This design was run with modified .lib files in place of the original ASAP7 PDK's. Gate delays, capacitances and power were changed (see the excerpt below), so these are not the results of the original ASAP7. The PDK's .lef, .gds and wire RC files are unchanged.

==> src/rtl/vga_frame_sync_if.sv <==
// Price-update handshake between the matching engine and vga_frame_sync.
interface vga_frame_sync_if;
  logic       upd_valid;
  logic [7:0] upd_buy;
  logic [7:0] upd_sell;
  logic       upd_ready;

  modport master (output upd_valid, upd_buy, upd_sell, input upd_ready);
  modport slave  (input upd_valid, upd_buy, upd_sell, output upd_ready);
endinterface

==> src/rtl/vga_frame_sync.sv <==
// Frame-synchronous snapshot of book/trade data into the display registers,
// plus the trading-halt state machine (crossed book or sustained wide spread).
module vga_frame_sync #(
  parameter logic [7:0] SPREAD_LIMIT = 8'd40,
  parameter logic [3:0] HALT_FRAMES  = 4'd3,
  parameter logic [9:0] V_SNAP       = 10'd480,
  parameter logic [9:0] H_SNAP       = 10'd0
) (
  input  logic                    clk_25mhz,
  input  logic                    rst_n,
  input  logic [9:0]              h_cnt,
  input  logic [9:0]              v_cnt,
  vga_frame_sync_if.slave         upd,
  input  logic                    trade_pulse,
  input  logic                    resume,
  output logic [7:0]              buy_price,
  output logic [7:0]              sell_price,
  output logic [7:0]              trade_count,
  output logic [7:0]              spread,
  output logic                    halt_signal,
  output logic                    frame_tick
);

  typedef enum logic {RUN, HALTED} state_e;

  state_e     state_q, state_d;
  logic [3:0] streak_q, streak_d;
  logic       ready_q, ready_d;
  logic [7:0] shadow_buy_q, shadow_buy_d;
  logic [7:0] shadow_sell_q, shadow_sell_d;
  logic [7:0] shadow_trades_q, shadow_trades_d;
  logic [7:0] buy_price_q, buy_price_d;
  logic [7:0] sell_price_q, sell_price_d;
  logic [7:0] trade_count_q, trade_count_d;
  logic [7:0] spread_q, spread_d;
  logic       halt_q, halt_d;
  logic       frame_tick_q, frame_tick_d;

  logic       snap;
  logic       snap_run;
  logic       accept;
  logic [8:0] diff;
  logic       crossed;
  logic [7:0] spread_new;
  logic       wide;
  logic [3:0] streak_inc;

  assign snap     = (h_cnt == H_SNAP) && (v_cnt == V_SNAP);
  assign snap_run = snap && (state_q == RUN);

  // ready_q keeps upd_ready low through reset and until the first edge after it
  assign upd.upd_ready = ready_q & ~snap;
  assign accept        = upd.upd_valid & upd.upd_ready;

  assign diff       = {1'b0, shadow_sell_q} - {1'b0, shadow_buy_q};
  assign crossed    = diff[8];
  assign spread_new = crossed ? '0 : diff[7:0];
  assign wide       = spread_new > SPREAD_LIMIT;
  assign streak_inc = (streak_q == 4'hF) ? 4'hF : streak_q + 4'd1;

  // State register
  always_ff @(posedge clk_25mhz or negedge rst_n) begin
    if (!rst_n) begin
      state_q  <= RUN;
      streak_q <= '0;
    end else begin
      state_q  <= state_d;
      streak_q <= streak_d;
    end
  end

  // Next-state logic
  always_comb begin
    state_d  = state_q;
    streak_d = streak_q;
    unique case (state_q)
      RUN: begin
        if (snap) begin
          if (crossed) begin
            state_d  = HALTED;
            streak_d = '0;
          end else if (wide) begin
            streak_d = streak_inc;
            if (streak_inc >= HALT_FRAMES) state_d = HALTED;
          end else begin
            streak_d = '0;
          end
        end
      end
      HALTED: begin
        if (resume) begin
          state_d  = RUN;
          streak_d = '0;
        end
      end
      default: state_d = RUN;
    endcase
  end

  // Output logic: display registers load only on a RUN snapshot
  always_comb begin
    buy_price_d   = buy_price_q;
    sell_price_d  = sell_price_q;
    trade_count_d = trade_count_q;
    spread_d      = spread_q;
    frame_tick_d  = snap_run;
    halt_d        = (state_d == HALTED);
    if (snap_run) begin
      buy_price_d   = shadow_buy_q;
      sell_price_d  = shadow_sell_q;
      trade_count_d = shadow_trades_q;
      spread_d      = spread_new;
    end
  end

  // Shadow path runs in both states; the trade counter restarts only on a RUN snapshot
  always_comb begin
    ready_d       = 1'b1;
    shadow_buy_d  = shadow_buy_q;
    shadow_sell_d = shadow_sell_q;
    if (accept) begin
      shadow_buy_d  = upd.upd_buy;
      shadow_sell_d = upd.upd_sell;
    end
    if (snap_run) begin
      shadow_trades_d = trade_pulse ? 8'd1 : 8'd0;
    end else if (trade_pulse && (shadow_trades_q != 8'hFF)) begin
      shadow_trades_d = shadow_trades_q + 8'd1;
    end else begin
      shadow_trades_d = shadow_trades_q;
    end
  end

  always_ff @(posedge clk_25mhz or negedge rst_n) begin
    if (!rst_n) begin
      ready_q         <= 1'b0;
      shadow_buy_q    <= '0;
      shadow_sell_q   <= '0;
      shadow_trades_q <= '0;
      buy_price_q     <= '0;
      sell_price_q    <= '0;
      trade_count_q   <= '0;
      spread_q        <= '0;
      halt_q          <= 1'b0;
      frame_tick_q    <= 1'b0;
    end else begin
      ready_q         <= ready_d;
      shadow_buy_q    <= shadow_buy_d;
      shadow_sell_q   <= shadow_sell_d;
      shadow_trades_q <= shadow_trades_d;
      buy_price_q     <= buy_price_d;
      sell_price_q    <= sell_price_d;
      trade_count_q   <= trade_count_d;
      spread_q        <= spread_d;
      halt_q          <= halt_d;
      frame_tick_q    <= frame_tick_d;
    end
  end

  assign buy_price   = buy_price_q;
  assign sell_price  = sell_price_q;
  assign trade_count = trade_count_q;
  assign spread      = spread_q;
  assign halt_signal = halt_q;
  assign frame_tick  = frame_tick_q;

endmodule

==> src/flat_wrapper.sv <==
// flat-port wrapper written by rule: the top's interface ports become plain ports
module vga_frame_sync_flat 
#(
  parameter logic [7:0] SPREAD_LIMIT = 8'd40,
  parameter logic [3:0] HALT_FRAMES  = 4'd3,
  parameter logic [9:0] V_SNAP       = 10'd480,
  parameter logic [9:0] H_SNAP       = 10'd0
)
  (clk_25mhz, rst_n, h_cnt, v_cnt, trade_pulse, resume, buy_price, sell_price, trade_count, spread, halt_signal, frame_tick, upd_upd_valid, upd_upd_buy, upd_upd_sell, upd_upd_ready);
  vga_frame_sync_if upd_i ();
  input  logic clk_25mhz;
  input  logic rst_n;
  input  logic [9:0] h_cnt;
  input  logic [9:0] v_cnt;
  input  logic trade_pulse;
  input  logic resume;
  output logic [7:0] buy_price;
  output logic [7:0] sell_price;
  output logic [7:0] trade_count;
  output logic [7:0] spread;
  output logic halt_signal;
  output logic frame_tick;
  input wire logic [$bits(upd_i.upd_valid)-1:0] upd_upd_valid;
  input wire logic [$bits(upd_i.upd_buy)-1:0] upd_upd_buy;
  input wire logic [$bits(upd_i.upd_sell)-1:0] upd_upd_sell;
  output wire logic [$bits(upd_i.upd_ready)-1:0] upd_upd_ready;
  assign upd_i.upd_valid = upd_upd_valid;
  assign upd_i.upd_buy = upd_upd_buy;
  assign upd_i.upd_sell = upd_upd_sell;
  assign upd_upd_ready = upd_i.upd_ready;
  vga_frame_sync #(.SPREAD_LIMIT(SPREAD_LIMIT), .HALT_FRAMES(HALT_FRAMES), .V_SNAP(V_SNAP), .H_SNAP(H_SNAP)) u_core (.clk_25mhz(clk_25mhz), .rst_n(rst_n), .h_cnt(h_cnt), .v_cnt(v_cnt), .upd(upd_i), .trade_pulse(trade_pulse), .resume(resume), .buy_price(buy_price), .sell_price(sell_price), .trade_count(trade_count), .spread(spread), .halt_signal(halt_signal), .frame_tick(frame_tick));
endmodule
==> config.mk <==
export PLATFORM = asap7
export DESIGN_NAME = vga_frame_sync_flat
export DESIGN_NICKNAME = d
export VERILOG_FILES = /design/src/rtl/vga_frame_sync_if.sv /design/src/rtl/vga_frame_sync.sv /design/src/flat_wrapper.sv
export SDC_FILE = /design/constraint.sdc
export NUM_CORES = 1
export LEC_CHECK = 0
export ABC_CLOCK_PERIOD_IN_PS = 340
export BC_NLDM_LIB_FILES = /design/modified/asap7sc7p5t_AO_RVT_FF_nldm_211120.lib /design/modified/asap7sc7p5t_INVBUF_RVT_FF_nldm_220122.lib /design/modified/asap7sc7p5t_OA_RVT_FF_nldm_211120.lib /design/modified/asap7sc7p5t_SIMPLE_RVT_FF_nldm_211120.lib /design/modified/asap7sc7p5t_SEQ_RVT_FF_nldm_220123.lib
export BUFFER_PORTS_ARGS = -buffer_cell BUFx3_ASAP7_75t_R
export CAP_MARGIN = 10
export CORE_MARGIN = 1
export CORE_UTILIZATION = 41
export CORNER = BC
export CTS_BUF_LIST = BUFx16f_ASAP7_75t_R
export CTS_CLUSTER_SIZE = 30
export DETAILED_ROUTE_END_ITERATION = 10
export PLACE_DENSITY = 0.73
export SETUP_SLACK_MARGIN = 5.0
export SLEW_MARGIN = 5
export SYNTH_ARGS = -nofsm -noshare
export SYNTH_HDL_FRONTEND = slang
export SYNTH_SLANG_ARGS = --single-unit
==> constraint.sdc <==
# times in ps, capacitances in fF
create_clock -name clk_25mhz -period 340 [get_ports clk_25mhz]
set_clock_uncertainty 20 [all_clocks]
set_input_delay 51 -clock clk_25mhz [delete_from_list [all_inputs] [get_ports clk_25mhz]]
set_output_delay 51 -clock clk_25mhz [all_outputs]
set_load 2 [all_outputs]
==> asap7_excerpts/config.mk <==
# Excerpt of asap7/config.mk
# A value set with ?= is a default, which the design's own settings replace.
export DONT_USE_CELLS          = *x1p*_ASAP7* *xp*_ASAP7*
export DONT_USE_CELLS          += SDF* ICG*
export MIN_ROUTING_LAYER       ?= M2
export MIN_CLK_ROUTING_LAYER   ?= M4
export MAX_ROUTING_LAYER       ?= M7
==> asap7_excerpts/tech.lef <==
# Excerpt of asap7/lef/asap7_tech_1x_201209.lef
LAYER M2
  TYPE ROUTING ;
  DIRECTION HORIZONTAL ;
  WIDTH 0.018 ;
  PITCH 0.045 0.036 ;
END M2
LAYER M3
  TYPE ROUTING ;
  DIRECTION VERTICAL ;
  PITCH 0.036 ;
  WIDTH 0.018 ;
END M3
LAYER M4
  TYPE ROUTING ;
  DIRECTION HORIZONTAL ;
  PITCH 0.048 ;
  WIDTH 0.024 ;
END M4
LAYER M5
  TYPE ROUTING ;
  DIRECTION VERTICAL ;
  PITCH 0.048 ;
  WIDTH 0.024 ;
END M5
LAYER M6
  TYPE ROUTING ;
  DIRECTION HORIZONTAL ;
  PITCH 0.064 ;
  WIDTH 0.032 ;
END M6
LAYER M7
  TYPE ROUTING ;
  DIRECTION VERTICAL ;
  PITCH 0.064 ;
  WIDTH 0.032 ;
  TYPE ROUTING ;
  DIRECTION VERTICAL ;
END M7
# Excerpt of asap7/lef/asap7sc7p5t_28_R_1x_220121a.lef
SITE asap7sc7p5t
  CLASS CORE ;
  SIZE 0.054 BY 0.270 ;
END asap7sc7p5t
==> asap7_excerpts/setRC.tcl <==
# Excerpt of asap7/setRC.tcl
# kohm/um and fF/um, for estimates until the routed wires are extracted.
set_layer_rc -layer M2 -resistance 4.62311E-02 -capacitance 1.84542E-01
set_layer_rc -layer M3 -resistance 3.63251E-02 -capacitance 1.53955E-01
set_layer_rc -layer M4 -resistance 2.03083E-02 -capacitance 1.89434E-01
set_layer_rc -layer M5 -resistance 1.93005E-02 -capacitance 1.71593E-01
set_layer_rc -layer M6 -resistance 1.18619E-02 -capacitance 1.76146E-01
set_layer_rc -layer M7 -resistance 1.25311E-02 -capacitance 1.47030E-01
set_wire_rc -signal -resistance 3.23151E-02 -capacitance 1.73323E-01
set_wire_rc -clock -resistance 5.13971E-02 -capacitance 1.44549E-01
==> asap7_excerpts/modified/cells.lib <==
/* modified .lib: these are not the original PDK's values */
/* An excerpt, not the whole library; the values are the modified ones that the flow read. It holds,
   for a selection of cell families, the type with the most instances after synthesis (run 1). It
   also covers part of the worst setup path after layout (run 1). Some of that path's arcs have
   their delay table, with only the index points near the path's slews and loads. Where several
   tables fit an arc's edges, the slowest sets its delay; tables that set no delay on this path are
   left out. Further tables are examples, with their first few index points only. All files have the
   units and conditions of the first. Other cells, attributes and tables are omitted. */
/* /design/modified/asap7sc7p5t_AO_RVT_FF_nldm_211120.lib (modified) */
library (asap7sc7p5t_AO_RVT_FF_nldm_211120) {
  delay_model : table_lookup;
  capacitive_load_unit (1,ff);
  leakage_power_unit : "1pW";
  time_unit : "1ps";
  voltage_unit : "1V";
  nom_voltage : 0.77;
  lu_table_template (delay_template_7x7_x1) {
    variable_1 : input_net_transition;
    variable_2 : total_output_net_capacitance;
  }
  power_lut_template (power_template_7x7_x1) {
    variable_1 : input_transition_time;
    variable_2 : total_output_net_capacitance;
  }
  cell (AO21x1_ASAP7_75t_R) {
    area : 0.08748;
    leakage_power () {
      value : 72.1733;
    }
    pin (Y) {
      direction : output;
      function : "(A1 * A2) + (B)";
      max_capacitance : 46.08;
      internal_power () {
        related_pin : "B";
        when : "(!A1 * !A2)";
        rise_power (power_template_7x7_x1) {
          index_1 ("5, 10");
          index_2 ("0.72, 1.44, 2.88");
          values ( \
            "0.117089, 0.122598, 0.127375", \
            "0.111467, 0.116, 0.120944" \
          );
        }
      }
    }
    pin (A1) {
      direction : input;
      capacitance : 0.644808;
    }
    pin (A2) {
      direction : input;
      capacitance : 0.65954;
    }
    pin (B) {
      direction : input;
      capacitance : 0.659842;
    }
  }
  cell (AOI221x1_ASAP7_75t_R) {
    area : 0.20412;
    pin (Y) {
      direction : output;
      function : "(!A1 * !B1 * !C) + (!A1 * !B2 * !C) + (!A2 * !B1 * !C) + (!A2 * !B2 * !C)";
      max_capacitance : 46.08;
      timing () {
        related_pin : "B1";
        timing_sense : negative_unate;
        timing_type : combinational;
        when : "(A1 * !A2 * B2 * !C)";
        cell_rise (delay_template_7x7_x1) {
          index_1 ("5, 10, 20");
          index_2 ("0.72, 1.44, 2.88");
          values ( \
            "11.4434, 14.7973, 21.39", \
            "12.826, 16.2252, 22.8451", \
            "15.0425, 18.8813, 25.659" \
          );
        }
      }
    }
    pin (A1) {
      direction : input;
      capacitance : 1.01469;
    }
    pin (A2) {
      direction : input;
      capacitance : 0.966897;
    }
    pin (B1) {
      direction : input;
      capacitance : 1.01718;
    }
    pin (B2) {
      direction : input;
      capacitance : 0.974686;
    }
    pin (C) {
      direction : input;
      capacitance : 0.991475;
    }
  }
}
/* /design/modified/asap7sc7p5t_INVBUF_RVT_FF_nldm_220122.lib (modified) */
library (asap7sc7p5t_INVBUF_RVT_FF_nldm_211120) {
  lu_table_template (delay_template_7x7_x1) {
    variable_1 : input_net_transition;
    variable_2 : total_output_net_capacitance;
  }
  cell (BUFx2_ASAP7_75t_R) {
    area : 0.0729;
    leakage_power () {
      value : 41.7497;
    }
    pin (Y) {
      direction : output;
      function : "A";
      max_capacitance : 92.16;
    }
    pin (A) {
      direction : input;
      capacitance : 0.478945;
    }
  }
  cell (BUFx3_ASAP7_75t_R) {
    area : 0.08748;
    pin (Y) {
      direction : output;
      function : "A";
      max_capacitance : 92.16;
      timing () {
        related_pin : "A";
        timing_sense : positive_unate;
        timing_type : combinational;
        cell_fall (delay_template_7x7_x1) {
          index_1 ("10, 20");
          index_2 ("1.44, 2.88");
          values ( \
            "16.1334, 18.0189", \
            "19.742, 21.6231" \
          );
        }
      }
    }
    pin (A) {
      direction : input;
      capacitance : 0.575616;
    }
  }
  cell (INVx1_ASAP7_75t_R) {
    area : 0.04374;
    leakage_power () {
      value : 29.6807;
    }
    pin (Y) {
      direction : output;
      function : "!A";
      max_capacitance : 46.08;
      timing () {
        related_pin : "A";
        timing_sense : negative_unate;
        timing_type : combinational;
        cell_fall (delay_template_7x7_x1) {
          index_1 ("10, 20, 40");
          index_2 ("0.72, 1.44, 2.88, 5.76");
          values ( \
            "6.97431, 9.36532, 13.4162, 21.21", \
            "8.78085, 11.989, 16.9435, 25.0741", \
            "11.0342, 15.3597, 22.0593, 32.1549" \
          );
        }
      }
    }
    pin (A) {
      direction : input;
      capacitance : 0.64953;
    }
  }
}
/* /design/modified/asap7sc7p5t_OA_RVT_FF_nldm_211120.lib (modified) */
library (asap7sc7p5t_OA_RVT_FF_nldm_211120) {
  lu_table_template (delay_template_7x7_x1) {
    variable_1 : input_net_transition;
    variable_2 : total_output_net_capacitance;
  }
  power_lut_template (power_template_7x7_x1) {
    variable_1 : input_transition_time;
    variable_2 : total_output_net_capacitance;
  }
  cell (OA21x2_ASAP7_75t_R) {
    area : 0.10206;
    leakage_power () {
      value : 63.9322;
    }
    pin (Y) {
      direction : output;
      function : "(A1 * B) + (A2 * B)";
      max_capacitance : 92.16;
      internal_power () {
        related_pin : "B";
        when : "(!A1 * A2)";
        rise_power (power_template_7x7_x1) {
          index_1 ("5, 10, 20");
          index_2 ("1.44, 2.88");
          values ( \
            "0.212256, 0.222079", \
            "0.206488, 0.215659", \
            "0.201839, 0.208402" \
          );
        }
      }
    }
    pin (A1) {
      direction : input;
      capacitance : 0.51942;
    }
    pin (A2) {
      direction : input;
      capacitance : 0.544732;
    }
    pin (B) {
      direction : input;
      capacitance : 0.53451;
    }
  }
  cell (OA31x2_ASAP7_75t_R) {
    area : 0.2187;
    pin (Y) {
      direction : output;
      function : "(A1 * B1) + (A2 * B1) + (A3 * B1)";
      max_capacitance : 92.16;
      timing () {
        related_pin : "B1";
        timing_sense : positive_unate;
        timing_type : combinational;
        when : "(A1 * !A2 * !A3)";
        cell_rise (delay_template_7x7_x1) {
          index_1 ("20, 40, 80");
          index_2 ("1.44, 2.88");
          values ( \
            "30.4164, 33.9231", \
            "34.639, 38.2065", \
            "40.9683, 44.6497" \
          );
        }
      }
    }
    pin (A1) {
      direction : input;
      capacitance : 0.820562;
    }
    pin (A2) {
      direction : input;
      capacitance : 0.824179;
    }
    pin (A3) {
      direction : input;
      capacitance : 0.9733;
    }
    pin (B1) {
      direction : input;
      capacitance : 0.467178;
    }
  }
}
/* /design/modified/asap7sc7p5t_SIMPLE_RVT_FF_nldm_211120.lib (modified) */
library (asap7sc7p5t_SIMPLE_RVT_FF_nldm_250407) {
  lu_table_template (delay_template_7x7) {
    variable_1 : input_net_transition;
    variable_2 : total_output_net_capacitance;
  }
  cell (AND2x2_ASAP7_75t_R) {
    area : 0.08748;
    cell_leakage_power : 45.6947;
    leakage_power () {
      value : 45.6947;
    }
    pin (Y) {
      direction : output;
      function : "(A * B)";
      max_capacitance : 92.16;
      timing () {
        related_pin : "A";
        timing_sense : positive_unate;
        timing_type : combinational;
        cell_fall (delay_template_7x7) {
          index_1 ("5, 10, 20");
          index_2 ("1.44, 2.88");
          values ( \
            "10.3522, 11.9316", \
            "11.5429, 13.1223", \
            "13.871, 15.4512" \
          );
        }
      }
    }
    pin (A) {
      direction : input;
      capacitance : 0.667322;
    }
    pin (B) {
      direction : input;
      capacitance : 0.680873;
    }
  }
  cell (MAJx2_ASAP7_75t_R) {
    area : 0.13122;
    cell_leakage_power : 88.6966;
    leakage_power () {
      value : 88.6966;
    }
    pin (Y) {
      direction : output;
      function : "(A * B) + (A * C) + (B * C)";
      max_capacitance : 92.16;
      timing () {
        related_pin : "C";
        timing_sense : positive_unate;
        timing_type : combinational;
        when : "(!A * B)";
        cell_fall (delay_template_7x7) {
          index_1 ("5, 10");
          index_2 ("1.44, 2.88");
          values ( \
            "13.8299, 15.6369", \
            "14.7912, 16.5966" \
          );
        }
      }
    }
    pin (A) {
      direction : input;
      capacitance : 0.798708;
    }
    pin (B) {
      direction : input;
      capacitance : 1.51335;
    }
    pin (C) {
      direction : input;
      capacitance : 1.30324;
    }
  }
  cell (NAND2x1_ASAP7_75t_R) {
    area : 0.08748;
    cell_leakage_power : 40.8928;
    leakage_power () {
      value : 40.8928;
    }
    pin (Y) {
      direction : output;
      function : "(!A) + (!B)";
      max_capacitance : 46.08;
      timing () {
        related_pin : "A";
        timing_sense : negative_unate;
        timing_type : combinational;
        cell_rise (delay_template_7x7) {
          index_1 ("5, 10");
          index_2 ("0.72, 1.44");
          values ( \
            "5.9713, 7.51304", \
            "7.23336, 8.78431" \
          );
        }
      }
    }
    pin (A) {
      direction : input;
      capacitance : 1.33794;
    }
    pin (B) {
      direction : input;
      capacitance : 1.33988;
    }
  }
  cell (NOR2x1_ASAP7_75t_R) {
    area : 0.08748;
    cell_leakage_power : 31.1936;
    leakage_power () {
      value : 31.1936;
    }
    pin (Y) {
      direction : output;
      function : "(!A * !B)";
      max_capacitance : 46.08;
      timing () {
        related_pin : "A";
        timing_sense : negative_unate;
        timing_type : combinational;
        cell_rise (delay_template_7x7) {
          index_1 ("5, 10");
          index_2 ("0.72, 1.44, 2.88");
          values ( \
            "8.71783, 11.145, 15.8923", \
            "10.2837, 12.7884, 17.5594" \
          );
        }
      }
    }
    pin (A) {
      direction : input;
      capacitance : 1.1657;
    }
    pin (B) {
      direction : input;
      capacitance : 1.18148;
    }
  }
  cell (OR4x1_ASAP7_75t_R) {
    area : 0.10206;
    cell_leakage_power : 32.7792;
    leakage_power () {
      value : 32.7792;
    }
    pin (Y) {
      direction : output;
      function : "(A) + (B) + (C) + (D)";
      max_capacitance : 46.08;
      timing () {
        related_pin : "A";
        timing_sense : positive_unate;
        timing_type : combinational;
        cell_rise (delay_template_7x7) {
          index_1 ("5, 10, 20");
          index_2 ("0.72, 1.44, 2.88");
          values ( \
            "12.9891, 15.671, 20.7008", \
            "14.8451, 17.5302, 22.5746", \
            "17.4034, 20.1421, 25.2294" \
          );
        }
      }
    }
    pin (A) {
      direction : input;
      capacitance : 0.525544;
    }
    pin (B) {
      direction : input;
      capacitance : 0.490916;
    }
    pin (C) {
      direction : input;
      capacitance : 0.489867;
    }
    pin (D) {
      direction : input;
      capacitance : 0.504354;
    }
  }
  cell (TIEHIx1_ASAP7_75t_R) {
    area : 0.04374;
    cell_leakage_power : 0.458368;
    leakage_power () {
      value : 0.458368;
    }
    pin (H) {
      direction : output;
      function : "1";
    }
  }
  cell (XOR2x2_ASAP7_75t_R) {
    area : 0.16038;
    cell_leakage_power : 77.2828;
    leakage_power () {
      value : 77.2828;
    }
    pin (Y) {
      direction : output;
      function : "(A * !B) + (!A * B)";
      max_capacitance : 92.16;
      timing () {
        related_pin : "A";
        timing_sense : non_unate;
        timing_type : combinational;
        cell_rise (delay_template_7x7) {
          index_1 ("5, 10");
          index_2 ("1.44, 2.88");
          values ( \
            "23.9403, 26.6197", \
            "25.461, 28.1447" \
          );
        }
      }
    }
    pin (A) {
      direction : input;
      capacitance : 0.896243;
    }
    pin (B) {
      direction : input;
      capacitance : 0.973566;
    }
  }
}
/* /design/modified/asap7sc7p5t_SEQ_RVT_FF_nldm_220123.lib (modified) */
library (asap7sc7p5t_SEQ_RVT_FF_nldm_220123) {
  lu_table_template (delay_template_7x7) {
    variable_1 : input_net_transition;
    variable_2 : total_output_net_capacitance;
  }
  power_lut_template (passive_power_template_7x1) {
    variable_1 : input_transition_time;
  }
  cell (DFFASRHQNx1_ASAP7_75t_R) {
    area : 0.37908;
    leakage_power () {
      value : 93.4288;
    }
    pin (QN) {
      direction : output;
      function : "IQN";
      max_capacitance : 46.08;
      timing () {
        related_pin : "CLK";
        timing_sense : non_unate;
        timing_type : rising_edge;
        cell_rise (delay_template_7x7) {
          index_1 ("5, 10");
          index_2 ("0.72, 1.44");
          values ( \
            "45.8104, 50.19", \
            "47.6892, 52.0812" \
          );
        }
      }
    }
    pin (CLK) {
      direction : input;
      capacitance : 0.483026;
      internal_power () {
        when : "(!D * !RESETN * !SETN * !QN)";
        rise_power (passive_power_template_7x1) {
          index_1 ("5, 10, 20");
          values ( \
            "0.36126, 0.356033, 0.35097" \
          );
        }
      }
    }
    pin (D) {
      direction : input;
      capacitance : 0.598492;
    }
    pin (RESETN) {
      direction : input;
      capacitance : 0.770793;
    }
    pin (SETN) {
      direction : input;
      capacitance : 1.11788;
    }
    ff (IQN,IQNN) {
      clear : "!SETN";
      clocked_on : "CLK";
      next_state : "!D";
      preset : "!RESETN";
    }
  }
}
# results with the modified .lib
# Yosys cells after proc, flatten, opt, wreduce, memory -nomap -nowiden

Cells that the tools add are included.
Widths: inputs -> output; s select.

$add $sub $neg: 3
Order comparisons: 2
Equality and inequality tests: 5
Multiplexer cells: 16
Bitwise operators: 4
Reduce and logical (&&, ||, !) cells: 6

Operators by type and width:

| operator            | number |
|---|---|
| $mux 8              | 3 |
| $mux 4              | 5 |
| $eq 10x9->1 const B | 1 |
| $logic_not 10->1    | 1 |
| $sub 8x8->9         | 1 |
| $add 8x1->8 const B | 1 |
| $gt 8x6->1 const B  | 1 |
| $ne 8x8->1 const B  | 1 |
| $pmux 4 s2          | 1 |
| $mux 1              | 6 |
| $add 4x1->4 const B | 1 |
| $eq 4x4->1 const B  | 1 |
| $ge 4x2->1 const B  | 1 |
| $logic_and 1x1->1   | 3 |
| $and 1x1->1         | 2 |
| $ne 2x1->1 const B  | 1 |
| $ne 2x2->1 const B  | 1 |
| $not 1->1           | 2 |
| $pmux 1 s2          | 1 |
| $reduce_and 2->1    | 1 |
| $reduce_bool 2->1   | 1 |

Register bits after elaboration: 63
Input bits: 41
Output and inout port bits: 35
Word-level logic and storage cells: 47

# Longest topological paths before layout

Gate-level depths: netlist (run 1).

Word-level depth: 8
Gate-level depth with buffers: 13
Mapped depth without buffers: 12

# Worst setup path before layout (run 1)

Ideal clock, no wire load.

Path type: register to register
Start point: reg u_core.shadow_buy_q[1]
End point: reg u_core.streak_q[1]
Setup time: 18.1 ps
Arrival time: 313.0 ps
Data required time: 301.9 ps
Setup slack: -11.1 ps
Stages on the path, launching flop included: 12
Path buffers: 1
Period minus slack after synthesis: 351.1 ps
Path through: DFFASRHQNx1 > INVx1 > FAx1 > INVx1 > FAx1 > OA211x2 > OR4x1 > AOI221x1 > OA31x2 > OA31x2 > OA211x2 > BUFx3

Cells in the longest elaborated chain, start to end: 7

Ends and longest elaborated chain:

| item                   | line                  | source |
|---|---|---|
| from (decl)            | vga_frame_sync.sv:29  | `logic [7:0] shadow_buy_q, shadow_buy_d;` |
| from (signal assigned) | vga_frame_sync.sv:148 | `shadow_buy_q <= shadow_buy_d;` |
| $sub 8x8->9 (*)        | vga_frame_sync.sv:55  | `assign diff = {1'b0, shadow_sell_q} - {1'b0, shadow_buy_q};` |
| $mux 8                 | vga_frame_sync.sv:57  | `assign spread_new = crossed ? '0 : diff[7:0];` |
| $gt 8x6->1             | vga_frame_sync.sv:58  | `assign wide = spread_new > SPREAD_LIMIT;` |
| $mux 4                 | vga_frame_sync.sv:82  | `end else if (wide) begin` |
| $mux 4 (*)             | vga_frame_sync.sv:79  | `if (crossed) begin` |
| $mux 4 (*)             | vga_frame_sync.sv:78  | `if (snap) begin` |
| $pmux 4 s2 (*)         | vga_frame_sync.sv:76  | `unique case (state_q)` |
| to (signal assigned)   | vga_frame_sync.sv:68  | `streak_q <= streak_d;` |
| to (decl)              | vga_frame_sync.sv:27  | `logic [3:0] streak_q, streak_d;` |

Every way passes the cells marked *; elsewhere a longest branch is shown, timed or not. The select of a mux whose other input is x is not followed.
A chain may end at the register's enable or synchronous reset.

# Final worst setup path (run 1)

Start point: reg u_core.shadow_buy_q[0]
End point: reg u_core.streak_q[1]

Same word-level chain as after synthesis.

# Cells and area after synthesis (run 1), for the excerpt's cell types

Cells by type:

| cell type        | number | area of all instances (µm²) |
|---|---|---|
| DFFASRHQNx1      | 63     | 23.882 |
| INVx1            | 58     | 2.537 |
| AO21x1           | 45     | 3.937 |
| OA21x2           | 29     | 2.960 |
| NOR2x1           | 20     | 1.750 |
| BUFx2            | 19     | 1.385 |
| NAND2x1          | 18     | 1.575 |
| AND2x2           | 12     | 1.050 |
| OR4x1            | 7      | 0.714 |
| XOR2x2           | 5      | 0.802 |
| MAJx2            | 4      | 0.525 |
| OA31x2           | 3      | 0.656 |
| AOI221x1         | 3      | 0.612 |
| BUFx3            | 2      | 0.175 |
| TIEHIx1          | 1      | 0.044 |
| other types (19) | 60     | 7.071 |
| all cells        | 349    | 49.674 |

# Cell delays on the worst setup path of the routed design (run 1)

Loads are pin plus wire capacitance. Wire resistance can move a delay away from a plain table lookup.

Path type: register to register
Clock arrival at the launching flip-flop: 42.4 ps

Arcs:

| cell type   | pins      | transitions  | input wire delay (ps) | input transition (ps) | load capacitance (fF) | cell delay (ps) | output arrival (ps) |
|---|---|---|---|---|---|---|---|
| DFFASRHQNx1 | CLK to QN | rise to rise | 0.0                   | 9.8                   | 1.40                  | 51.8            | 94.1 |
| INVx1       | A to Y    | rise to fall | 0.1                   | 22.4                  | 1.31                  | 11.8            | 106.0 |
| AND2x2      | A to Y    | fall to fall | 0.1                   | 14.2                  | 2.11                  | 13.2            | 119.3 |
| FAx1        | CI to CON | fall to rise | 0.2                   | 6.5                   | 1.32                  | 12.2            | 131.6 |
| INVx1       | A to Y    | rise to fall | 0.1                   | 23.8                  | 2.60                  | 16.8            | 148.4 |
| FAx1        | A to CON  | fall to rise | 0.2                   | 21.7                  | 2.04                  | 17.8            | 166.5 |
| INVx1       | A to Y    | rise to fall | 0.1                   | 31.2                  | 1.74                  | 15.1            | 181.7 |
| BUFx3       | A to Y    | fall to fall | 0.1                   | 19.0                  | 1.64                  | 19.6            | 201.4 |
| MAJx2       | C to Y    | fall to fall | 0.3                   | 7.7                   | 1.91                  | 14.9            | 216.5 |
| AO211x2     | A2 to Y   | fall to fall | 0.1                   | 7.9                   | 1.09                  | 20.6            | 237.2 |
| AOI221x1    | B1 to Y   | fall to rise | 0.1                   | 8.1                   | 1.38                  | 15.4            | 252.6 |
| OA31x2      | B1 to Y   | rise to rise | 0.1                   | 25.8                  | 1.61                  | 32.0            | 284.7 |
| OA31x2      | A1 to Y   | rise to rise | 0.2                   | 13.0                  | 1.73                  | 30.0            | 314.9 |
| OA211x2     | A2 to Y   | rise to rise | 0.1                   | 13.3                  | 0.77                  | 24.8            | 339.8 |

Arrival time: 339.9 ps
Data required time: 343.2 ps
Setup slack: 3.3 ps

# results with the modified .lib
==> results.cfg, run 1 <==
[run_status]
status = completed

[worst_setup_path]
start_kind = flip-flop
highest_net_fanout_along_the_worst_path = 3
worstSetupPathType = flip-flop to flip-flop
worst_ep_arrival_time_ps = 340
worst_setup_path_end_kind = flip-flop
timing.critical_path.required_ps = 343

[sta]
final_max_slew_viol_count = 0
timing.fmax_mhz = 2970
finalCriticalPeriod_ps = 337
timing.max_slew.rel_slack = 0.428
finalWorstSetupSlack_ps = 3.27
min_period_over_period = 0.990
tightestPinTransition_ps = 183
timing.final.hold_violations = 0
final.setup.tns_ps = 0
unrepaired_setup_endpoints_after_global_routing = yes
finalSetupViolCount = 0

[clock_network]
clk_latency_ps = 42
holdBufCountCts = 0
tritoncts.num_buffers = 9
cts_htree_levels = 3
cts_tree = built
clkSlewWorstSetupHoldPaths_ps = 10
ctsLongestPathBuffers = 2
clk_root_buffer_cell = BUFx16f_ASAP7_75t_R
cts.sinks = 63
cts.repair.resized = 0

[routing]
initial_drt_pass_iterations = 4
number_of_vias_after_detailed_routing = 3539
detail_route.vias_per_cell = 6.09
drt_first_iter_violations = 83
routed_wire_length_per_instance_um = 1.66
totalWireLength_um = 966
drc = 0
antenna_left = 0

[layout]
area_growth_syn_to_layout_pct = 30.6
final_cell_count_no_fill = 581
mostFrequentLayoutCell = BUFx3_ASAP7_75t_R
final_util = 0.548
nNetsFinal = 540
drive_above_1_share = 0.361
most_frequent_cells_in_the_layout = 93 x BUFx3_ASAP7_75t_R, 64 x TIEHIx1_ASAP7_75t_R, 63 x DFFASRHQNx1_ASAP7_75t_R, 58 x INVx1_ASAP7_75t_R, 45 x AO21x1_ASAP7_75t_R
antenna-diode-count = 0

[grt]
grt_first_pass_wirelength_um = 1570
largest_net_degree_at_the_start_of_global_routing = 64
via_count_of_the_first_global_routing_pass = 3509
overflow = 0
grt.total_usage = 0.0727

[floorplanning]
die_h_um = 13.0
start_util = 0.420
floorplan_die_width_um = 13.0
die_area_um2 = 169
num_rows = 40
core_region_area_um2 = 118
io-pin-count = 76

[pwr]
leakagePower_nw = 20.9
power_mw = 0.797
power_per_cell_area_mw_per_mm2 = 12300
maximum_ir_drop_on_the_vdd_rail_mv = 6.00

[synth]
avgSynthCellArea_um2 = 0.142
post_synth_num_cell_types = 34
netlist_area_um2 = 49.7
synth_seq_cells = 63
ys.warnings.count = 1
synth-seq-area-share = 0.481
synth_cells = 349

[place]
place_hpwl_um = 723
placed_cells = 558
dp_worst_setup_slack_ps = 6.63
placement.io_buffers = 75
gp_routability_congestion = 0.514

[hold_path]
min_path_type = primary input to flip-flop

[run]
cap_viol_max_count = 0
-- cells by family after synthesis --
family / after synthesis / share of synthesized area
buffers and inverters: 80 / 0.0837
other: 1 / 0.000881
AO/OA/AOI/OAI: 103 / 0.222
flip-flops: 63 / 0.481
adder cells (fa/ha/maj): 6 / 0.0188
AND/OR/NAND/NOR: 87 / 0.164
XOR/XNOR: 9 / 0.0291
-- cell usage after synthesis --
| cell type | n | area share |
|---|---|---|
| OR4x1_ASAP7_75t_R | 7 | 0.014 |
| TIEHIx1_ASAP7_75t_R | 1 | 0.00088 |
| NAND2x1_ASAP7_75t_R | 18 | 0.032 |
| AOI221x1_ASAP7_75t_R | 3 | 0.012 |
| FAx1_ASAP7_75t_R | 2 | 0.0082 |
| BUFx2_ASAP7_75t_R | 19 | 0.028 |
| AO21x1_ASAP7_75t_R | 45 | 0.079 |
| XNOR2x2_ASAP7_75t_R | 4 | 0.013 |
| OR2x2_ASAP7_75t_R | 3 | 0.0053 |
| OR5x1_ASAP7_75t_R | 2 | 0.0047 |
| XOR2x2_ASAP7_75t_R | 5 | 0.016 |
| AND4x1_ASAP7_75t_R | 4 | 0.0082 |
| OAI22x1_ASAP7_75t_R | 1 | 0.0029 |
| NOR3x2_ASAP7_75t_R | 1 | 0.0059 |
| AND2x2_ASAP7_75t_R | 12 | 0.021 |
| BUFx3_ASAP7_75t_R | 2 | 0.0035 |
| OA21x2_ASAP7_75t_R | 29 | 0.060 |
| AO211x2_ASAP7_75t_R | 1 | 0.0047 |
| AOI21x1_ASAP7_75t_R | 4 | 0.0094 |
| AO32x1_ASAP7_75t_R | 1 | 0.0023 |
| OA211x2_ASAP7_75t_R | 7 | 0.016 |
| OA31x2_ASAP7_75t_R | 3 | 0.013 |
| NAND2x2_ASAP7_75t_R | 1 | 0.0029 |
| OR3x1_ASAP7_75t_R | 7 | 0.012 |
| INVx1_ASAP7_75t_R | 58 | 0.051 |
| NOR2x1_ASAP7_75t_R | 20 | 0.035 |
| MAJx2_ASAP7_75t_R | 4 | 0.011 |
| INVx2_ASAP7_75t_R | 1 | 0.0012 |
| OAI21x1_ASAP7_75t_R | 6 | 0.014 |
| AND3x1_ASAP7_75t_R | 11 | 0.019 |
| DFFASRHQNx1_ASAP7_75t_R | 63 | 0.48 |
| NOR3x1_ASAP7_75t_R | 1 | 0.0032 |
| AOI22x1_ASAP7_75t_R | 1 | 0.0029 |
| AO22x1_ASAP7_75t_R | 2 | 0.0053 |
-- worst max-delay path: stages, from the launching register on --
cell and delay, ps:
DFFASRHQNx1_ASAP7_75t_R 52, INVx1_ASAP7_75t_R 12, AND2x2_ASAP7_75t_R 13, FAx1_ASAP7_75t_R 12, INVx1_ASAP7_75t_R 17, FAx1_ASAP7_75t_R 18, INVx1_ASAP7_75t_R 15, BUFx3_ASAP7_75t_R 20
MAJx2_ASAP7_75t_R 15, AO211x2_ASAP7_75t_R 21, AOI221x1_ASAP7_75t_R 15, OA31x2_ASAP7_75t_R 32, OA31x2_ASAP7_75t_R 30, OA211x2_ASAP7_75t_R 25
-- per-stage QoR --
stage	hold slack (ps)	area, um^2
2_1_floorplan	10.0	52.4
3_3_place_gp	38.7	60.9
3_5_place_dp	40.2	60.9
4_1_cts	1.90	64.4
5_1_grt	0.809	64.9
6_report	2.09	64.9
-- sequential cells by signal, summed over array words and instances (netlist names) --
| signal | count |
|---|---|
| u_core.trade_count | 8 |
| u_core.sell_price | 8 |
| u_core.state_q | 1 |
| u_core.buy_price | 8 |
| u_core.shadow_trades_q | 8 |
| u_core.streak_q | 4 |
| u_core.shadow_sell_q | 8 |
| u_core.spread | 8 |
| u_core.ready_q | 1 |
| u_core.frame_tick | 1 |
| u_core.shadow_buy_q | 8 |
-- worst paths after layout --
path                                                        from                                    end  slack, ps  depth (start not counted)
max reg2reg                   u_core.shadow_buy_q[0]$_DFFE_PN0P_         u_core.streak_q[1]$_DFFE_PN0P_          3                         13
min reg2reg                u_core.shadow_trades_q[2]$_DFFE_PN0P_  u_core.shadow_trades_q[2]$_DFFE_PN0P_         40                          2
min                                              upd_upd_sell[0]    u_core.shadow_sell_q[0]$_DFFE_PN0P_          2                          2
max in group asynchronous                                  rst_n        u_core.buy_price[3]$_DFFE_PN0P_        242                          1
max                           u_core.shadow_buy_q[0]$_DFFE_PN0P_         u_core.streak_q[1]$_DFFE_PN0P_          3                         13
min in group asynchronous                                  rst_n      u_core.trade_count[1]$_DFFE_PN0P_          6                          1
-- area by class of cell --
cell class	instances	area [um^2]
clock buffers	9	2.89
clock inverters	6	0.365
fillers	658	53.5
inverters	59	2.61
multi-input cells	205	21.6
flip-flops and latches	63	23.9
well taps	80	2.33
tie cells	64	2.80
repair buffers	95	8.43
-- routing by layer --
metal  global-route usage  wire length (um)  up-vias
M7                      0                 0        -
M4                 0.0244                79       61
M6                      0                 0        0
M2                  0.144               330     1934
M5                 0.0373                58        0
M1                      -                 -     1373
M3                  0.151               497      171
-- where the power goes --
group          switching [mW]  internal (mW)  leakage, nW
clock network           0.120          0.185         1.60
registers              0.0374          0.248         3.31
logic                   0.102          0.105         16.0
total                   0.259          0.539         20.9
-- timing repair --
| action | in CTS | in global routing |
|---|---|---|
| setup endpoints to repair | 2 | 5 |
| setup buffers | 2 | 6 |
| pin swaps | 3 | 4 |
Note: power is estimated with default switching activity, not from simulation.
==> inputs of run 2 (changes only) <==
Settings changed: PLACE_DENSITY 0.73 to 0.63.
# results with the modified .lib
==> results.cfg, run 2 (synthesis results as in run 1) <==
[hold_path]
min_path_type = primary input to flip-flop

[routing]
antenna_left = 0
detail_route.vias_per_cell = 6.07
drt_first_iter_violations = 75
routed_wire_length_per_instance_um = 1.67
number_of_vias_after_detailed_routing = 3494
totalWireLength_um = 961
drc = 0
initial_drt_pass_iterations = 4

[sta]
finalCriticalPeriod_ps = 327
unrepaired_setup_endpoints_after_global_routing = yes
timing.fmax_mhz = 3060
tightestPinTransition_ps = 189
timing.final.hold_violations = 0
final_max_slew_viol_count = 0
timing.max_slew.rel_slack = 0.410
min_period_over_period = 0.962
finalSetupViolCount = 0

[floorplanning]
floorplan_die_width_um = 13.0
num_rows = 40
core_region_area_um2 = 118
start_util = 0.420
die_h_um = 13.0
die_area_um2 = 169
io-pin-count = 76

[pwr]
power_per_cell_area_mw_per_mm2 = 12200
power_mw = 0.785
maximum_ir_drop_on_the_vdd_rail_mv = 5.44
leakagePower_nw = 20.6

[layout]
fill_cells = 656
drive_above_1_share = 0.353
area_growth_syn_to_layout_pct = 29.6
antenna-diode-count = 0
final_cell_count_no_fill = 576
final_util = 0.544
most_frequent_cells_in_the_layout = 90 x BUFx3_ASAP7_75t_R, 64 x TIEHIx1_ASAP7_75t_R, 63 x DFFASRHQNx1_ASAP7_75t_R, 59 x INVx1_ASAP7_75t_R, 45 x AO21x1_ASAP7_75t_R
sequential_cell_area_um2 = 23.9
mostFrequentLayoutCell = BUFx3_ASAP7_75t_R
nNetsFinal = 536
multi_input_area_um2 = 21.6

[worst_setup_path]
worst_setup_path_end_kind = flip-flop
timing.critical_path.required_ps = 342
worst_ep_arrival_time_ps = 329
critical_path.cell_chain = INVx1 -> AND2x2 -> FAx1 -> INVx2 -> FAx1 -> INVx1 -> BUFx3 -> MAJx2 -> AO21x1 -> AOI221x1 -> OA211x2 -> OA31x2 -> OA211x2
highest_net_fanout_along_the_worst_path = 3
worstSetupPathType = flip-flop to flip-flop
cp_max_delay_cell = DFFASRHQNx1_ASAP7_75t_R
cp_slowest_stage_delay_ps = 51
start_kind = flip-flop

[clock_network]
cts_htree_levels = 3
cts.sinks = 63
tritoncts.num_buffers = 9
cts_tree = built
clk_latency_ps = 42
ctsLongestPathBuffers = 2
clkSlewWorstSetupHoldPaths_ps = 9
clk_root_buffer_cell = BUFx16f_ASAP7_75t_R

[grt]
overflow = 0
grt_first_pass_wirelength_um = 1590
largest_net_degree_at_the_start_of_global_routing = 64
grt.total_usage = 0.0741
via_count_of_the_first_global_routing_pass = 3430

[run_status]
status = completed

[place]
placement.io_buffers = 75
place_hpwl_um = 720
gp_routability_congestion = 0.546
placed_cells = 557

[run]
cap_viol_max_count = 0
[run 2: cell types whose count changed in the layout (fill, tap and decap cells not counted)]
cell,change
INVx1_ASAP7_75t_R,+1
INVx3_ASAP7_75t_R,-2
BUFx6f_ASAP7_75t_R,-1
BUFx3_ASAP7_75t_R,-3
[run 2: cell type report]
cell class              instances  area share
flip-flops and latches         63       0.371
multi-input cells             205       0.335
repair buffers                 91       0.125
clock buffers                   9      0.0448
tie cells                      64      0.0435
inverters                      59      0.0408
well taps                      80      0.0362
clock inverters                 5     0.00385
[run 2: layer usage]
layer / up-vias / track usage / routed length (um)
M6: 0 / 0 / 0
M4: 55 / 0.0261 / 66
M5: 0 / 0.0306 / 45
M2: 1918 / 0.162 / 376
M7: - / 0 / 0
M3: 157 / 0.146 / 474
M1: 1364 / - / -
[run 2: worst paths after layout]
check,from,to,slack [ps],depth (start not counted)
min in group asynchronous,rst_n,u_core.trade_count[6]$_DFFE_PN0P_,6,1
worst max-delay path,u_core.shadow_buy_q[0]$_DFFE_PN0P_,u_core.streak_q[1]$_DFFE_PN0P_,13,13
worst min register to register,u_core.shadow_trades_q[2]$_DFFE_PN0P_,u_core.shadow_trades_q[2]$_DFFE_PN0P_,40,2
max in group asynchronous,rst_n,u_core.buy_price[4]$_DFFE_PN0P_,243,1
worst min-delay path,upd_upd_buy[6],u_core.shadow_buy_q[6]$_DFFE_PN0P_,3,2
worst max register to register,u_core.shadow_buy_q[0]$_DFFE_PN0P_,u_core.streak_q[1]$_DFFE_PN0P_,13,13
[run 2: metrics by stage]
stage,hold WS [ps],setup slack (ps),setup TNS [ps],instance area [um^2]
final,2.75,13.1,0,64.4
after global routing,1.38,3.44,0,64.4
after CTS,0.663,6.27,0,64.0
after detailed placement,39.2,6.01,0,60.8
after global placement,39.3,9.34,0,60.8
after floorplan,10.0,-8.37,-8.37,52.4
[run 2: worst max-delay path: cells and delay by family (launching register included)]
family | cells | cell delay [ps]
AOI/OAI and AO/OA | 5 | 120
buffers and inverters | 4 | 58
DFF | 1 | 51
adders and majority gates | 3 | 45
and+or+nand+nor | 1 | 13
[run 2: power breakdown]
part,switching (mW),leakage (nW),internal (mW)
Clock,0.115,1.51,0.183
Combinational,0.0998,15.8,0.102
Sequential,0.0377,3.31,0.248
Total,0.253,20.6,0.532
[run 2: what timing repair did]
action / in CTS / in global routing
resized for setup: 1 / 0
endpoints found under the setup margin: 2 / 4
setup buffers: 1 / 4
hold buffers: 0 / 0
pin swaps: 3 / 3
==> inputs of run 3 (changes only) <==
Settings changed: PLACE_DENSITY 0.63 to default, PLACE_DENSITY_LB_ADDON from default to 0.12.
# results with the modified .lib
==> results.cfg, run 3 (synthesis results as in run 1) <==
[floorplanning]
floorplan_die_width_um = 13.0
die_h_um = 13.0
die_area_um2 = 169
start_util = 0.420
num_rows = 40
io-pin-count = 76
core_region_area_um2 = 118

[worst_setup_path]
highest_net_fanout_along_the_worst_path = 3
start_kind = flip-flop
crit_buf_inv = 3
cp_max_delay_cell = DFFASRHQNx1_ASAP7_75t_R
worst_r2r_endpoint = u_core.streak_q[1]$_DFFE_PN0P_
timing.critical_path.required_ps = 343
reg2reg_slack_ps = 7
cpLargestDelayFamily = compound AO/OA/AOI/OAI gates
crit-reg2reg-launch = u_core.shadow_buy_q[0]$_DFFE_PN0P_
worstSetupPathType = flip-flop to flip-flop
cp_slowest_stage_delay_ps = 51
worst_ep_arrival_time_ps = 336
critical_path.cell_chain = INVx1 -> AND2x2 -> FAx1 -> INVx2 -> FAx1 -> INVx1 -> AOI221x1 -> OR4x1 -> AOI221x1 -> OA31x2 -> OA31x2 -> OA211x2
r2r.worst_path.cells = 12
worst_setup_path_end_kind = flip-flop

[layout]
final_area_um2 = 64.6
nNetsFinal = 536
fill_cells = 670
most_frequent_cells_in_the_layout = 90 x BUFx3_ASAP7_75t_R, 64 x TIEHIx1_ASAP7_75t_R, 63 x DFFASRHQNx1_ASAP7_75t_R, 56 x INVx1_ASAP7_75t_R, 45 x AO21x1_ASAP7_75t_R
sequential_cell_area_um2 = 23.9
drive_above_1_share = 0.361
area_growth_syn_to_layout_pct = 30.0
mostFrequentLayoutCell = BUFx3_ASAP7_75t_R
final_cell_count_no_fill = 578
antenna-diode-count = 0
final_util = 0.545
multi_input_area_um2 = 21.6

[run_status]
status = completed

[clock_network]
cts_tree = built
clkSlewWorstSetupHoldPaths_ps = 9
cts_htree_levels = 3
cts.sinks = 63
tritoncts.num_buffers = 9
ctsLongestPathBuffers = 2
clk_latency_ps = 42
holdBufCountCts = 0
clk_root_buffer_cell = BUFx16f_ASAP7_75t_R

[place]
placed_cells = 557
placement.io_buffers = 75
place_hpwl_um = 732
gp_routability_congestion = 0.526
dpl-instance-area_um2 = 60.8

[run]
cap_viol_max_count = 0

[routing]
antenna_left = 0
number_of_vias_after_detailed_routing = 3525
routed_wire_length_per_instance_um = 1.70
wl_m3_um = 492
wirelength_m2_um = 377
detailroute.wirelength.m4_um = 60
drt_first_iter_violations = 70
initial_drt_pass_iterations = 3
totalWireLength_um = 982
detail_route.vias_per_cell = 6.10
drc = 0

[sta]
hold_ws_ps = 2.63
tightestPinTransition_ps = 174
timing.final.hold_violations = 0
min_period_over_period = 0.979
unrepaired_setup_endpoints_after_global_routing = yes
finalSetupViolCount = 0
final_max_slew_viol_count = 0
timing.fmax_mhz = 3010
timing.max_slew.rel_slack = 0.458
finalCriticalPeriod_ps = 333

[grt]
via_count_of_the_first_global_routing_pass = 3422
overflow = 0
grt.total_usage = 0.0751
grt_first_pass_wirelength_um = 1610
largest_net_degree_at_the_start_of_global_routing = 64

[hold_path]
min_from = upd_upd_sell[3]
hold-path-cell-count = 2
min_path_type = primary input to flip-flop
hold_path_end = u_core.shadow_sell_q[3]$_DFFE_PN0P_

[pwr]
power_per_cell_area_mw_per_mm2 = 12300
maximum_ir_drop_on_the_vdd_rail_mv = 6.14
power_mw = 0.797
leakagePower_nw = 20.8
==> run 3: changes by cell type in the layout (fill, tap and decap cells not counted) <==
cell	before	now
INVx1_ASAP7_75t_R	59	56
INVx3_ASAP7_75t_R	0	1
INVx2_ASAP7_75t_R	5	9
==> run 3: area by class of cell <==
cell class,count,area share
flip-flops and latches,63,0.370
multi-input cells,205,0.334
repair buffers,91,0.124
clock buffers,9,0.0447
tie cells,64,0.0434
inverters,59,0.0407
well taps,80,0.0361
clock inverters,7,0.00655
==> run 3: layer usage <==
metal | global-route usage | share of wire
M2 | 0.162 | 0.38
M3 | 0.151 | 0.50
M4 | 0.0206 | 0.061
M5 | 0.0351 | 0.052
M6 | 0 | 0
M7 | 0 | 0
==> run 3: power breakdown <==
part / total, mW / switching [mW] / internal, mW
Clock: 0.309 / 0.123 / 0.186
Sequential: 0.285 / 0.0377 / 0.248
Combinational: 0.202 / 0.101 / 0.101
==> run 3: how the worst max path moves through the flow <==
stage | slack (ps) | depth (start not counted) | endpoint | from
floorplan | -8 | 12 | u_core.streak_q[1]$_DFFE_PN0P_ | u_core.shadow_buy_q[0]$_DFFE_PN0P_
CTS | 8 | 12 | u_core.streak_q[1]$_DFFE_PN0P_ | u_core.shadow_buy_q[0]$_DFFE_PN0P_
global route | -4 | 12 | u_core.streak_q[1]$_DFFE_PN0P_ | u_core.shadow_buy_q[0]$_DFFE_PN0P_
finish | 7 | 12 | u_core.streak_q[1]$_DFFE_PN0P_ | u_core.shadow_buy_q[0]$_DFFE_PN0P_
detailed placement | 4 | 11 | u_core.streak_q[1]$_DFFE_PN0P_ | u_core.shadow_buy_q[0]$_DFFE_PN0P_
global placement | 10 | 11 | u_core.streak_q[1]$_DFFE_PN0P_ | u_core.shadow_buy_q[0]$_DFFE_PN0P_
==> run 3: timing repair <==
action	4_1_cts	5_1_grt
resized for setup	1	0
pin swaps	4	3
setup buffers	3	2
setup endpoints to repair	3	3
==> run 3: stage by stage <==
step	setup TNS, ps	setup WS, ps
2_1_floorplan	-8.37	-8.37
5_1_grt	-6.47	-4.47
6_report	0	7.29
3_5_place_dp	0	3.64
3_3_place_gp	0	9.70
4_1_cts	0	7.91
==> run 3: worst register-to-register path, stage delays in order, from the launching register on <==
cell,delay (ps)
DFFASRHQNx1_ASAP7_75t_R,51
INVx1_ASAP7_75t_R,14
AND2x2_ASAP7_75t_R,13
FAx1_ASAP7_75t_R,13
INVx2_ASAP7_75t_R,14
FAx1_ASAP7_75t_R,15
INVx1_ASAP7_75t_R,19
AOI221x1_ASAP7_75t_R,15
OR4x1_ASAP7_75t_R,39
AOI221x1_ASAP7_75t_R,18
OA31x2_ASAP7_75t_R,32
OA31x2_ASAP7_75t_R,27
OA211x2_ASAP7_75t_R,25
